===== src/rtl/instr_fetch_unit.sv =====
// Instruction fetch unit: owns the fetch PC, reads a combinational instruction memory,
// and queues {pc, instr} pairs in a prefetch FIFO toward decode (valid/ready).
module instr_fetch_unit #(
    parameter logic [31:0] RESET_PC   = 32'h0000_0000,
    parameter int unsigned FIFO_DEPTH = 2
) (
    input  logic        clk,
    input  logic        rst,
    input  logic        fetch_en,
    output logic [31:0] imem_addr,
    input  logic [31:0] imem_rdata,
    input  logic        redirect_valid,
    input  logic [31:0] redirect_pc,
    output logic        out_valid,
    input  logic        out_ready,
    output logic [31:0] out_instr,
    output logic [31:0] out_pc,
    output logic        fetch_busy
);

    localparam int unsigned PW = $clog2(FIFO_DEPTH);
    localparam int unsigned CW = PW + 1;
    localparam logic [31:0] RESET_PC_ALIGNED = {RESET_PC[31:2], 2'b00};

    typedef enum logic [1:0] {
        S_BOOT = 2'd0,
        S_RUN  = 2'd1,
        S_HALT = 2'd2
    } state_t;

    state_t         r_state;
    state_t         w_state_nxt;

    logic [31:0]    r_pc;
    logic [PW-1:0]  r_wr_ptr;
    logic [PW-1:0]  r_rd_ptr;
    logic [CW-1:0]  r_count;
    logic [31:0]    r_mem_pc    [FIFO_DEPTH];
    logic [31:0]    r_mem_instr [FIFO_DEPTH];

    logic           w_push;
    logic           w_pop;
    logic           w_out_valid;
    logic           w_unused_rpc;

    // The two low redirect bits are ignored; the target is always word aligned.
    assign w_unused_rpc = ^redirect_pc[1:0];

    // ------------------------------------------------------------------
    // Control FSM
    // ------------------------------------------------------------------
    always_ff @(posedge clk) begin
        if (rst) begin
            r_state <= S_BOOT;
        end else begin
            r_state <= w_state_nxt;
        end
    end

    always_comb begin
        w_state_nxt = r_state;
        case (r_state)
            S_BOOT:  w_state_nxt = fetch_en ? S_RUN : S_HALT;
            S_RUN:   if (!fetch_en) w_state_nxt = S_HALT;
            S_HALT:  if (fetch_en) w_state_nxt = S_RUN;
            default: w_state_nxt = S_BOOT;
        endcase
    end

    assign fetch_busy = (r_state == S_RUN);

    // ------------------------------------------------------------------
    // Push / pop qualification
    // ------------------------------------------------------------------
    // Fullness uses the registered count only: a pop never frees a slot
    // for a push in the same cycle.
    assign w_out_valid = (r_count != '0);
    assign w_push      = (r_state == S_RUN) && (r_count < CW'(FIFO_DEPTH)) && !redirect_valid;
    assign w_pop       = w_out_valid && out_ready;

    // ------------------------------------------------------------------
    // Fetch PC
    // ------------------------------------------------------------------
    always_ff @(posedge clk) begin
        if (rst) begin
            r_pc <= RESET_PC_ALIGNED;
        end else if (redirect_valid) begin
            r_pc <= {redirect_pc[31:2], 2'b00};
        end else if (w_push) begin
            r_pc <= r_pc + 32'd4;
        end
    end

    assign imem_addr = r_pc;

    // ------------------------------------------------------------------
    // Prefetch FIFO pointers and occupancy
    // ------------------------------------------------------------------
    always_ff @(posedge clk) begin
        if (rst || redirect_valid) begin
            r_wr_ptr <= '0;
            r_rd_ptr <= '0;
            r_count  <= '0;
        end else begin
            if (w_push) begin
                r_wr_ptr <= r_wr_ptr + PW'(1);
            end
            if (w_pop) begin
                r_rd_ptr <= r_rd_ptr + PW'(1);
            end
            case ({w_push, w_pop})
                2'b10:   r_count <= r_count + CW'(1);
                2'b01:   r_count <= r_count - CW'(1);
                default: r_count <= r_count;
            endcase
        end
    end

    // ------------------------------------------------------------------
    // Prefetch FIFO storage
    // ------------------------------------------------------------------
    always_ff @(posedge clk) begin
        if (rst) begin
            for (int unsigned i = 0; i < FIFO_DEPTH; i++) begin
                r_mem_pc[i]    <= '0;
                r_mem_instr[i] <= '0;
            end
        end else if (w_push) begin
            r_mem_pc[r_wr_ptr]    <= r_pc;
            r_mem_instr[r_wr_ptr] <= imem_rdata;
        end
    end

    assign out_valid = w_out_valid;
    assign out_pc    = r_mem_pc[r_rd_ptr];
    assign out_instr = r_mem_instr[r_rd_ptr];

endmodule

===== config.mk =====
export PLATFORM = ihp-sg13g2
export DESIGN_NAME = instr_fetch_unit
export DESIGN_NICKNAME = d
export VERILOG_FILES = /design/src/rtl/instr_fetch_unit.sv
export SDC_FILE = /design/constraint.sdc
export NUM_CORES = 1
export LEC_CHECK = 0
export BUFFER_PORTS_ARGS = -buffer_cell sg13g2_buf_4
export CAP_MARGIN = 10
export CORE_MARGIN = 18
export CORE_UTILIZATION = 45
export CTS_CLUSTER_SIZE = 7
export DETAILED_ROUTE_END_ITERATION = 7
export GPL_TIMING_DRIVEN = 0
export PLACE_DENSITY = 0.68
export SLEW_MARGIN = 15
export SYNTH_ARGS = -nofsm -noshare
export SYNTH_HDL_FRONTEND = slang
export SYNTH_SLANG_ARGS = --single-unit
export TNS_END_PERCENT = 10

===== constraint.sdc =====
create_clock -name clk -period 2.5 [get_ports clk]
set_input_delay 0.5 -clock clk [delete_from_list [all_inputs] [get_ports clk]]
set_output_delay 0.5 -clock clk [all_outputs]
set_load 0.005 [all_outputs]

==> summary.txt, run 1 <==
Clock network
  – Root buf cell: buf_8
  – H-tree levels: 5
  – Post-CTS Setup Bufs: 0
  – PostCTS Resize Cnt: 0
  – Clock transition at the registers of the reported paths: 30 ps
  – Total clock sinks: 161
  – Post-CTS Hold Fix Bufs: 0
  – Longest Clk Path Bufs: 3
  – TritonCTS clock tree: done
  – Clock Latency Late Sink: 380 ps
  – Inserted Clock Buffers: 49

Min path
  – Worst Hold Path EP: r_state[1]
  – Hold Path Origin: fetch_en
  – Worst Hold Class: in2reg
  – Hold depth: 2

Route
  – Drt pass-1 iters: 4
  – Metal3 WL: 15100 um
  – Routed wire per std cell: 27.2 um
  – Vias per cell: 5.43
  – Drc violations: 0
  – Antenna Violating Nets Remaining: 0
  – DRT iter0 DRCs: 248
  – Vias: 6709
  – Routed length on Metal4: 517 um
  – DR top layer: Metal4
  – Final WL: 33600 um
  – Routed Metal2 length: 18000 um

STA
  – Max Transition Viols Final: 0
  – Final Hold Fails: 0
  – Final Cycle Share: 82.7%
  – Setup violations, final: 0
  – Worst-Margin Slew: 295 ps
  – RSZ-0062 raised after global routing: false
  – Hold WS: 267 ps
  – Max_slew headroom: 88.2%
  – Clk_skew: 13.8 ps
  – Pins over their fanout limit: 1
  – Total negative slack: 0 ps
  – Max Clock Freq: 484 MHz
  – Final worst slack: 433 ps
  – Minimum clock period: 2070 ps

Synth
  – Mapped Area: 0.0143 mm2
  – Synth Instances: 813
  – Area leader, netlist: dfrbpq_1
  – Synth cell types: 36
  – Top cells by area, synth: dfrbpq_1 (55%), mux2_1 (8.0%), nand2_1 (7.5%)
  – Share of the synthesized area in the top cell type: 55.1%
  – Syn Area/Cell: 17.6 um2
  – Synth Warn #: 1
  – Post-synthesis sequential area ratio: 55.1%
  – Seq cells post-synth: 161

GRT
  – Antenna violations before repair: 0
  – Largest net degree at the start of global routing: 17
  – Grt ovf: 0
  – Vias in the first global route: 7237
  – Overall Global Routing Usage: 9.86%
  – First-pass GRT wire length: 51100 um

Place
  – Final HPWL DP: 25900 um
  – GP Congestion: 0.523
  – Pre-CTS setup slack: 183 ps
  – I/O Buffers: 158
  – Post-DP Area: 0.0182 mm2

Floorplanning
  – Die width: 214 um
  – Core area: 0.0310 mm2
  – Rows: 46
  – Die Area: 0.0460 mm2
  – Starting Density: 46.3%
  – TAP cells: 0
  – Die H: 214 um
  – I/O pin count: 167

Power
  – Reg power frac: 53.7%
  – Clock power frac: 41.3%
  – Int Pwr: 5620 uW
  – Comb pwr share: 5.0%
  – Sw Pwr: 1070 uW
  – Leak: 0.851 uW
  – Power per cell area: 340 mW/mm2
  – Switching share of power: 16.0%
  – Max VDD drop: 0.00548 V

Setup path
  – FF-to-FF path depth: 11
  – WS Path Type: reg2reg
  – CP startpoint kind: register
  – WP data arrival: 2290 ps
  – Crit path required time: 2730 ps
  – Worst reg2reg path endpoint: imem_addr[25]
  – Worst r2r src: r_state[1]
  – Worst-path fanout max: 8
  – Critical path capture point type: register
  – R2R Setup Slk: 430 ps

Run status
  – Failing checks: fanout limit
  – Outcome: finished, violations left

Layout
  – # fillers: 1543
  – Diode count: 0
  – Final instance area: 0.0197 mm2
  – Synthesis-to-layout area growth: 37.4%
  – Post-layout nets: 1306
  – Layout cell share with drive strength beyond 1: 20.7%

Job
  – Max cap viols: 0
-- routing by layer --
metal   vias up  global-route usage [%]
Metal5        -                       0
Metal4        0                  0.0770
Metal3       96                    15.9
Metal2     3054                    24.4
Metal1     3559                       -
-- through the flow --
stage	total power, uW	instances	utilization, %
final	6700	1236	63.6
after global routing	6880	1236	63.6
after CTS	6720	1236	63.6
after detailed placement	3960	1186	58.7
after global placement	3940	1134	57.5
after floorplan	3760	976	-
-- synthesized netlist by cell type --
library cell and n:
inv_1 71, buf_1 33, tiehi 1, buf_4 2
or2_1 9, nor3_2 1, or3_1 1, inv_4 1
nor2_1 11, and4_1 10, and3_1 5, xor2_1 4
buf_8 9, a21oi_1 29, o21ai_1 82, nand2b_1 4
dfrbpq_1 161, nor4_1 5, a221oi_1 1, mux2_1 63
nand3b_1 1, buf_16 1, nand4_1 10, a21oi_2 3
nor4_2 2, or3_2 1, a22oi_1 63, nor2b_1 4
nand3_1 10, buf_2 28, xnor2_1 15, and2_1 7
inv_2 1, nor3_1 15, nand2_1 148, tielo 1
-- layout by cell type, fill, tap and decap left out, drive strengths merged --
cell type  count
tielo          4
a21oi         32
mux2          63
inv           74
nor3          16
or2            9
or3            2
dfrbpq       161
a221oi         1
a22oi         63
tiehi        161
o21ai         82
nor4           7
nand2        148
nand3         10
nor2          11
and3           5
xor2           4
buf          332
nand2b         4
and4          10
and2           7
nand3b         1
nor2b          4
nand4         10
xnor2         15
-- critical path, stage by stage (launching register included) --
cell and delay [ps]:
dfrbpq_1 170, nand2b_1 160, inv_4 50, buf_1 180
nand3_1 280, nor3_2 160, buf_8 110, buf_1 220
buf_16 140, buf_1 220, a21oi_2 100, a221oi_1 150
-- cell families (layout without fill, tap and decap cells) --
| family | count (synthesis) | after routing | synth area share [%] |
|---|---|---|---|
| AND/OR/NAND/NOR | 244 | 244 | 14.5 |
| AO/OA/AOI/OAI | 178 | 178 | 12.2 |
| flip-flops | 161 | 161 | 55.1 |
| buffers and inverters | 146 | 406 | 8.27 |
| multiplexers | 63 | 63 | 7.98 |
| XOR/XNOR | 19 | 19 | 1.93 |
| other | 2 | 165 | 0.101 |
-- sequential cells by signal, summed over array words and instances (netlist names), named ones only --
signal and count:
r_mem_instr 64, r_mem_pc 60, imem_addr 30, r_count 2, r_state 2, r_rd_ptr 1, r_wr_ptr 1
-- area by class of cell --
class | count | area, um2 | area share, %
repair buffers | 210 | 2670 | 13.6
multi-input cells | 504 | 5240 | 26.6
flip-flops and latches | 161 | 7890 | 40.1
clock inverters | 1 | 5.44 | 0.0276
plain buffers | 73 | 780 | 3.96
tie cells | 165 | 1200 | 6.08
inverters | 73 | 405 | 2.05
clock buffers | 49 | 1500 | 7.64
-- power groups by stage --
stage                     Sequential [uW]  Combinational, uW  Clock (uW)
after global placement               3620                320           0
after CTS                            3600                337        2790
after global routing                 3600                373        2900
after detailed placement             3620                335           0
after floorplan                      3610                151           0
final                                3600                338        2760
-- worst max-delay path by stage --
stage | from | to | cells after the start | slack (ps)
4_1_cts | register | out_pc[11] | 5 | 390
2_1_floorplan | redirect_valid | r_mem_instr[1][0] | 7 | 1120
3_3_place_gp | redirect_valid | r_mem_pc[1][7] | 7 | 760
6_report | r_state[1] | imem_addr[25] | 11 | 430
3_5_place_dp | rst | r_mem_pc[1][6] | 10 | 180
5_1_grt | register | out_pc[11] | 5 | 320
Power figures use the tool's default switching activity.
==> run 2: changes to the inputs <==
ABC_AREA = 1   (was not set)
PLACE_DENSITY = 0.69   (was 0.68)
clock period = 2 ns   (was 2.5 ns; I/O delays follow)
==> run 2 against run 1 <==
Effect of this change:
- the run ends with fanout limit, setup timing unresolved
- core utilization rose by 1.4 points
- sequential power rose by 24%
- area after synthesis fell by 4.9%
- register-to-register slack got worse by 500 ps
- non-clock buffer count fell by 6
- sequential cell count did not move
- global-route usage fell by 0.35 points
- worst hold slack got worse by 74 ps
- final area fell by 2.7%
==> summary.txt, run 2 <==
Power
  – Sw Pwr: 1320 uW
  – Clock power frac: 41.2%
  – Int Pwr: 7010 uW
  – Max VDD drop: 0.00719 V
  – Power per cell area: 435 mW/mm2
  – Switching share of power: 15.9%
  – Reg power frac: 53.7%
  – Comb pwr share: 5.0%
  – Leak: 0.779 uW

STA
  – RSZ-0062 raised after global routing: true
  – Hold WS: 193 ps
  – Clk_skew: 5.72 ps
  – Minimum clock period: 2070 ps
  – Final worst slack: -71.4 ps
  – Worst-Margin Slew: 354 ps
  – Final Cycle Share: 104%
  – Pins over their fanout limit: 1
  – Total negative slack: -167 ps
  – Max Clock Freq: 483 MHz
  – Max Transition Viols Final: 0
  – Max_slew headroom: 85.9%
  – Setup violations, final: 3
  – Final Hold Fails: 0

Floorplanning
  – Core area: 0.0295 mm2
  – Rows: 45
  – Die Area: 0.0441 mm2
  – TAP cells: 0
  – Starting Density: 46.2%
  – I/O pin count: 167
  – Die H: 210 um
  – Die width: 210 um

Layout
  – Layout cell share with drive strength beyond 1: 19.6%
  – Commonest non-fill, non-tap cell in the layout: buf_4
  – Fin cells: 1230
  – Most frequent cells in the layout: buf_4 (163), tiehi (161), nand2_1 (159)
  – Diode count: 0
  – Synthesis-to-layout area growth: 40.6%
  – Reg with most FFs: r_mem_instr
  – Post-layout nets: 1300
  – Number of flip-flops under the largest register name: 64

GRT
  – First-pass GRT wire length: 47900 um
  – Overall Global Routing Usage: 9.51%
  – Vias in the first global route: 6986
  – Largest net degree at the start of global routing: 17
  – Antenna violations before repair: 0
  – Grt ovf: 0

Clock network
  – Post-CTS Hold Fix Bufs: 0
  – H-tree levels: 5
  – Root buf cell: buf_8
  – TritonCTS clock tree: done
  – Total clock sinks: 161
  – Clock transition at the registers of the reported paths: 30 ps
  – Clock Latency Late Sink: 370 ps
  – Inserted Clock Buffers: 49
  – Longest Clk Path Bufs: 3

Setup path
  – Critical Path, Cell by Cell: inv_4, nor3_2, buf_1, nand4_1, buf_2, nor3_2, nand4_1, buf_2, nor3_2, nand3_1, buf_4, nor3_2, nand3_1, nor3_2, nand2_2, nand2_2, nand3_1, nand2_1, a21oi_2
  – CP startpoint kind: register
  – CP peak stage delay: 200 ps
  – WP data arrival: 2310 ps
  – WS Path Type: reg2reg
  – Critical path capture point type: register
  – Crit path top cell by count: nor3_2
  – Worst-path fanout max: 4
  – Crit path required time: 2240 ps
  – Max stage delay cell, worst path: dfrbpq_2

Route
  – DRT iter0 DRCs: 443
  – Vias: 6507
  – Antenna Violating Nets Remaining: 0
  – Drt pass-1 iters: 5
  – Routed wire per std cell: 25.5 um
  – Final WL: 31300 um
  – Drc violations: 0
  – Vias per cell: 5.29

Synth
  – Synth Warn #: 1
  – Post-synthesis sequential area ratio: 57.9%
  – Synth cell types: 28
  – Ys flop type: dfrbpq_1
  – Syn Area/Cell: 17.2 um2
  – Most common cell in the netlist: nand2_1
  – Share of the synthesized area in the top cell type: 57.9%
  – Seq cells post-synth: 161
  – Post-synth top cells: nand2_1 (162), dfrbpq_1 (161), o21ai_1 (133)
  – Mapped Area: 0.0136 mm2
  – Synth Instances: 791
  – Top cells by area, synth: dfrbpq_1 (58%), o21ai_1 (8.9%), nand2_1 (8.6%)
  – Area leader, netlist: dfrbpq_1

Place
  – Pre-CTS setup slack: -361 ps
  – GP Congestion: 0.534
  – Final HPWL DP: 23900 um
  – DP Cell Count: 1154
  – I/O Buffers: 159

Min path
  – Worst Hold Class: in2reg

Run status
  – Failing checks: fanout limit, setup timing
  – Outcome: finished, violations left

Job
  – Max cap viols: 0
## run 2: changes by cell type after synthesis, moves of 12 or more
cell / change
nand2_1: +14
a22oi_1: -40
buf_2: -28
buf_1: +12
nor3_1: -12
inv_1: +15
o21ai_1: +51
nand3_1: +16
## run 2: stage by stage
step	power, uW	instance area (um2)	utilization (%)
2_1_floorplan	4690	14800	-
6_report	8330	19200	65.0
4_1_cts	8350	19100	64.9
5_1_grt	8550	19200	65.0
3_3_place_gp	4900	17100	58.1
3_5_place_dp	4920	17400	59.1
## run 2: routing by layer
metal	global-route usage, %	wire, um	vias to the layer above
Metal2	23.6	16500	2898
Metal3	15.1	13900	129
Metal1	-	-	3480
Metal4	0.279	938	0
Metal5	0	0	-
## run 2: path summary, 6_finish.rpt
check	startpoint	end	slack, ps	cells after the start
worst max-delay path	imem_addr[4]	imem_addr[31]	-70	19
worst min-delay path	fetch_en	r_state[0]	190	2
worst max register to register	imem_addr[4]	imem_addr[31]	-70	19
worst min register to register	r_mem_instr[0][20]	r_mem_instr[0][20]	290	2
## run 2: layout make-up
cell class	count	area [um2]
plain buffers	51	423
clock inverters	1	5.44
multi-input cells	488	4830
inverters	89	497
flip-flops and latches	161	7890
tie cells	165	1200
clock buffers	49	1500
repair buffers	226	2800
fillers	1485	10300
## run 2: logic make-up (layout without fill, tap and decap cells)
group | Yosys count | count (layout) | synth area share [%]
flip-flops | 161 | 161 | 57.9
buffers and inverters | 140 | 416 | 6.70
AO/OA/AOI/OAI | 197 | 197 | 13.5
AND/OR/NAND/NOR | 224 | 224 | 13.0
other | 2 | 165 | 0.107
XOR/XNOR | 5 | 5 | 0.533
multiplexers | 62 | 62 | 8.26
## run 2: critical path, delay by kind of cell, from the launching register on
family / cells / cell delay (ps)
AO/OA/AOI/OAI: 1 / 50
flip-flops: 1 / 200
AND/OR/NAND/NOR: 13 / 1210
buffers and inverters: 5 / 470
## run 2: power groups by stage
stage | Clock [uW] | Sequential (uW) | Combinational [uW]
floorplan | 0 | 4500 | 184
global placement | 0 | 4510 | 390
detailed placement | 0 | 4510 | 408
CTS | 3460 | 4480 | 415
global route | 3600 | 4480 | 466
finish | 3440 | 4480 | 418
## run 2: timing repair
item	CTS	global route
hold endpoints to repair	0	0
resized for setup	4	12
setup buffers	29	4
pin swaps	9	10
setup endpoints to repair	10	28
==> run 3: changes to the inputs <==
PLACE_DENSITY = 0.72   (was 0.69)
clock period = 1.9 ns   (was 2 ns; I/O delays follow)
==> run 3 against run 2 <==
Effect of this change:
- the flow still finishes with violations (fanout limit, setup timing)
- first-iteration DRC count down 48%
- worst hold slack worse by 22 ps
- non-clock buffer count down 2
- critical path depth down 3
- sequential cell count unchanged
- register-to-register slack worse by 70 ps
- routed wire length up 1.5%
- highest routed layer unchanged
- setup slack worse by 67 ps
- critical endpoint unchanged
- core utilization up 0.086 points
- fmax up 1.6%
- via count up 0.65%
- largest cell class unchanged
==> summary.txt, run 3 (synthesis gave the netlist of run 2 again) <==
Power
  – Max VDD drop: 0.0157 V
  – Leak: 0.777 uW
  – Power per cell area: 458 mW/mm2
  – Overall power: 8780 uW

GRT
  – Antenna violations before repair: 0
  – Grt ovf: 0
  – First-pass GRT wire length: 48400 um
  – Overall Global Routing Usage: 9.60%
  – Vias in the first global route: 6970
  – Largest net degree at the start of global routing: 17

Setup path
  – Setup crit start: imem_addr[4]
  – Crit path required time: 2140 ps
  – CP startpoint kind: register
  – WP data arrival: 2280 ps
  – Worst-path fanout max: 4
  – R2R Setup Slk: -140 ps
  – Critical path capture point type: register
  – Worst reg2reg path endpoint: imem_addr[31]
  – Critical path endpoint: imem_addr[31]
  – Worst r2r src: imem_addr[4]
  – FF-to-FF path depth: 16
  – WS Path Type: reg2reg

Clock network
  – Inserted Clock Buffers: 49
  – Longest Clk Path Bufs: 3
  – Total clock sinks: 161
  – TritonCTS clock tree: done
  – Clock transition at the registers of the reported paths: 30 ps
  – H-tree levels: 5
  – Root buf cell: buf_8
  – Clock Latency Late Sink: 370 ps

Run status
  – Failing checks: fanout limit, setup timing
  – Outcome: finished, violations left

Floorplanning
  – I/O pin count: 167
  – Rows: 45
  – TAP cells: 0
  – Core area: 0.0295 mm2
  – Die width: 210 um
  – Die H: 210 um
  – Die Area: 0.0441 mm2
  – Starting Density: 46.2%

Layout
  – Fin util: 65.1%
  – Diode count: 0
  – Reg with most FFs: r_mem_instr
  – Most frequent cells in the layout: buf_4 (163), tiehi (161), nand2_1 (157), dfrbpq_1 (157), o21ai_1 (133)
  – Post-layout nets: 1298
  – Fin cells: 1228
  – Final instance area: 0.0192 mm2
  – Synthesis-to-layout area growth: 40.8%
  – Layout cell share with drive strength beyond 1: 20.7%
  – Commonest non-fill, non-tap cell in the layout: buf_4
  – Number of flip-flops under the largest register name: 64

Place
  – DP Cell Count: 1154
  – Post-DP Area: 0.0174 mm2
  – I/O Buffers: 159
  – GP Congestion: 0.546
  – Final HPWL DP: 24600 um

STA
  – Final Hold Fails: 0
  – Max Transition Viols Final: 0
  – Setup violations, final: 5
  – Pins over their fanout limit: 1
  – RSZ-0062 raised after global routing: true
  – Hold WS: 171 ps
  – Max Clock Freq: 491 MHz
  – Final worst slack: -139 ps
  – Max_slew headroom: 87.7%
  – Final Cycle Share: 107%
  – Minimum clock period: 2040 ps
  – Worst-Margin Slew: 308 ps
  – Clk_skew: 4.61 ps

Route
  – Antenna Violating Nets Remaining: 0
  – Vias per cell: 5.33
  – Drc violations: 0
  – Drt pass-1 iters: 4
  – Routed wire per std cell: 25.9 um
  – Final WL: 31800 um
  – DRT iter0 DRCs: 230
  – Vias: 6549

Min path
  – Worst Hold Class: in2reg

Job
  – Max cap viols: 0
==> run 3: cell types whose count changed in the layout (fill, tap and decap cells not counted), sizes merged <==
cell	change
buf	-2
==> run 3: cell type report <==
type	count	area [um2]
timing repair buffer	224	2800
multi-input combinational	488	4850
sequential	161	7890
inverter	89	510
buffer	51	423
clock buffer	49	1500
tie	165	1200
fill	1490	10300
clock inverter	1	5.44
==> run 3: report_power, final <==
group,internal [uW],switching [uW],total [uW]
clock network,2500,1120,3620
registers,4680,33.7,4710
logic,204,241,445
==> run 3: worst max-delay path: stages (launching register included) <==
cell      delay (ps)
dfrbpq_2         200
inv_4             40
nor3_2           120
nand4_1          120
buf_2            120
nor3_2           100
nand4_1          180
nor3_2           140
nand3_1          100
buf_4            100
nor3_2            90
nand3_1          160
nor3_2           170
nand3_1          110
nand3_1           60
nand2_1           70
a21oi_2           60
==> run 3: worst min-delay path by stage <==
stage | startpoint | endpoint | cells after the start
2_1_floorplan | r_rd_ptr | register | 1
3_3_place_gp | r_rd_ptr | register | 1
3_5_place_dp | r_rd_ptr | register | 1
4_1_cts | fetch_en | r_state[0] | 2
5_1_grt | fetch_en | r_state[0] | 2
6_report | fetch_en | r_state[0] | 2
==> run 3: metrics by stage <==
| step | TNS, ps | setup slack [ps] |
|---|---|---|
| after floorplan | -6.98 | -6.98 |
| after detailed placement | -2820 | -506 |
| final | -489 | -139 |
| after CTS | -1190 | -231 |
| after global placement | -2300 | -447 |
| after global routing | -1600 | -289 |
==> run 3: routing by layer <==
layer / vias to the layer above / routed length [um] / global-route usage, %
Metal1: 3455 / - / -
Metal2: 3003 / 17200 / 23.9
Metal3: 91 / 14100 / 15.3
Metal4: 0 / 531 / 0.160
Metal5: - / 0 / 0
==> run 3: timing repair <==
item                       in CTS  in global routing
hold buffers                    0                  0
pin swaps                       9                 13
hold endpoints to repair        0                  0
setup buffers                  15                 12
resized for setup              10                 22
setup endpoints to repair      26                 46
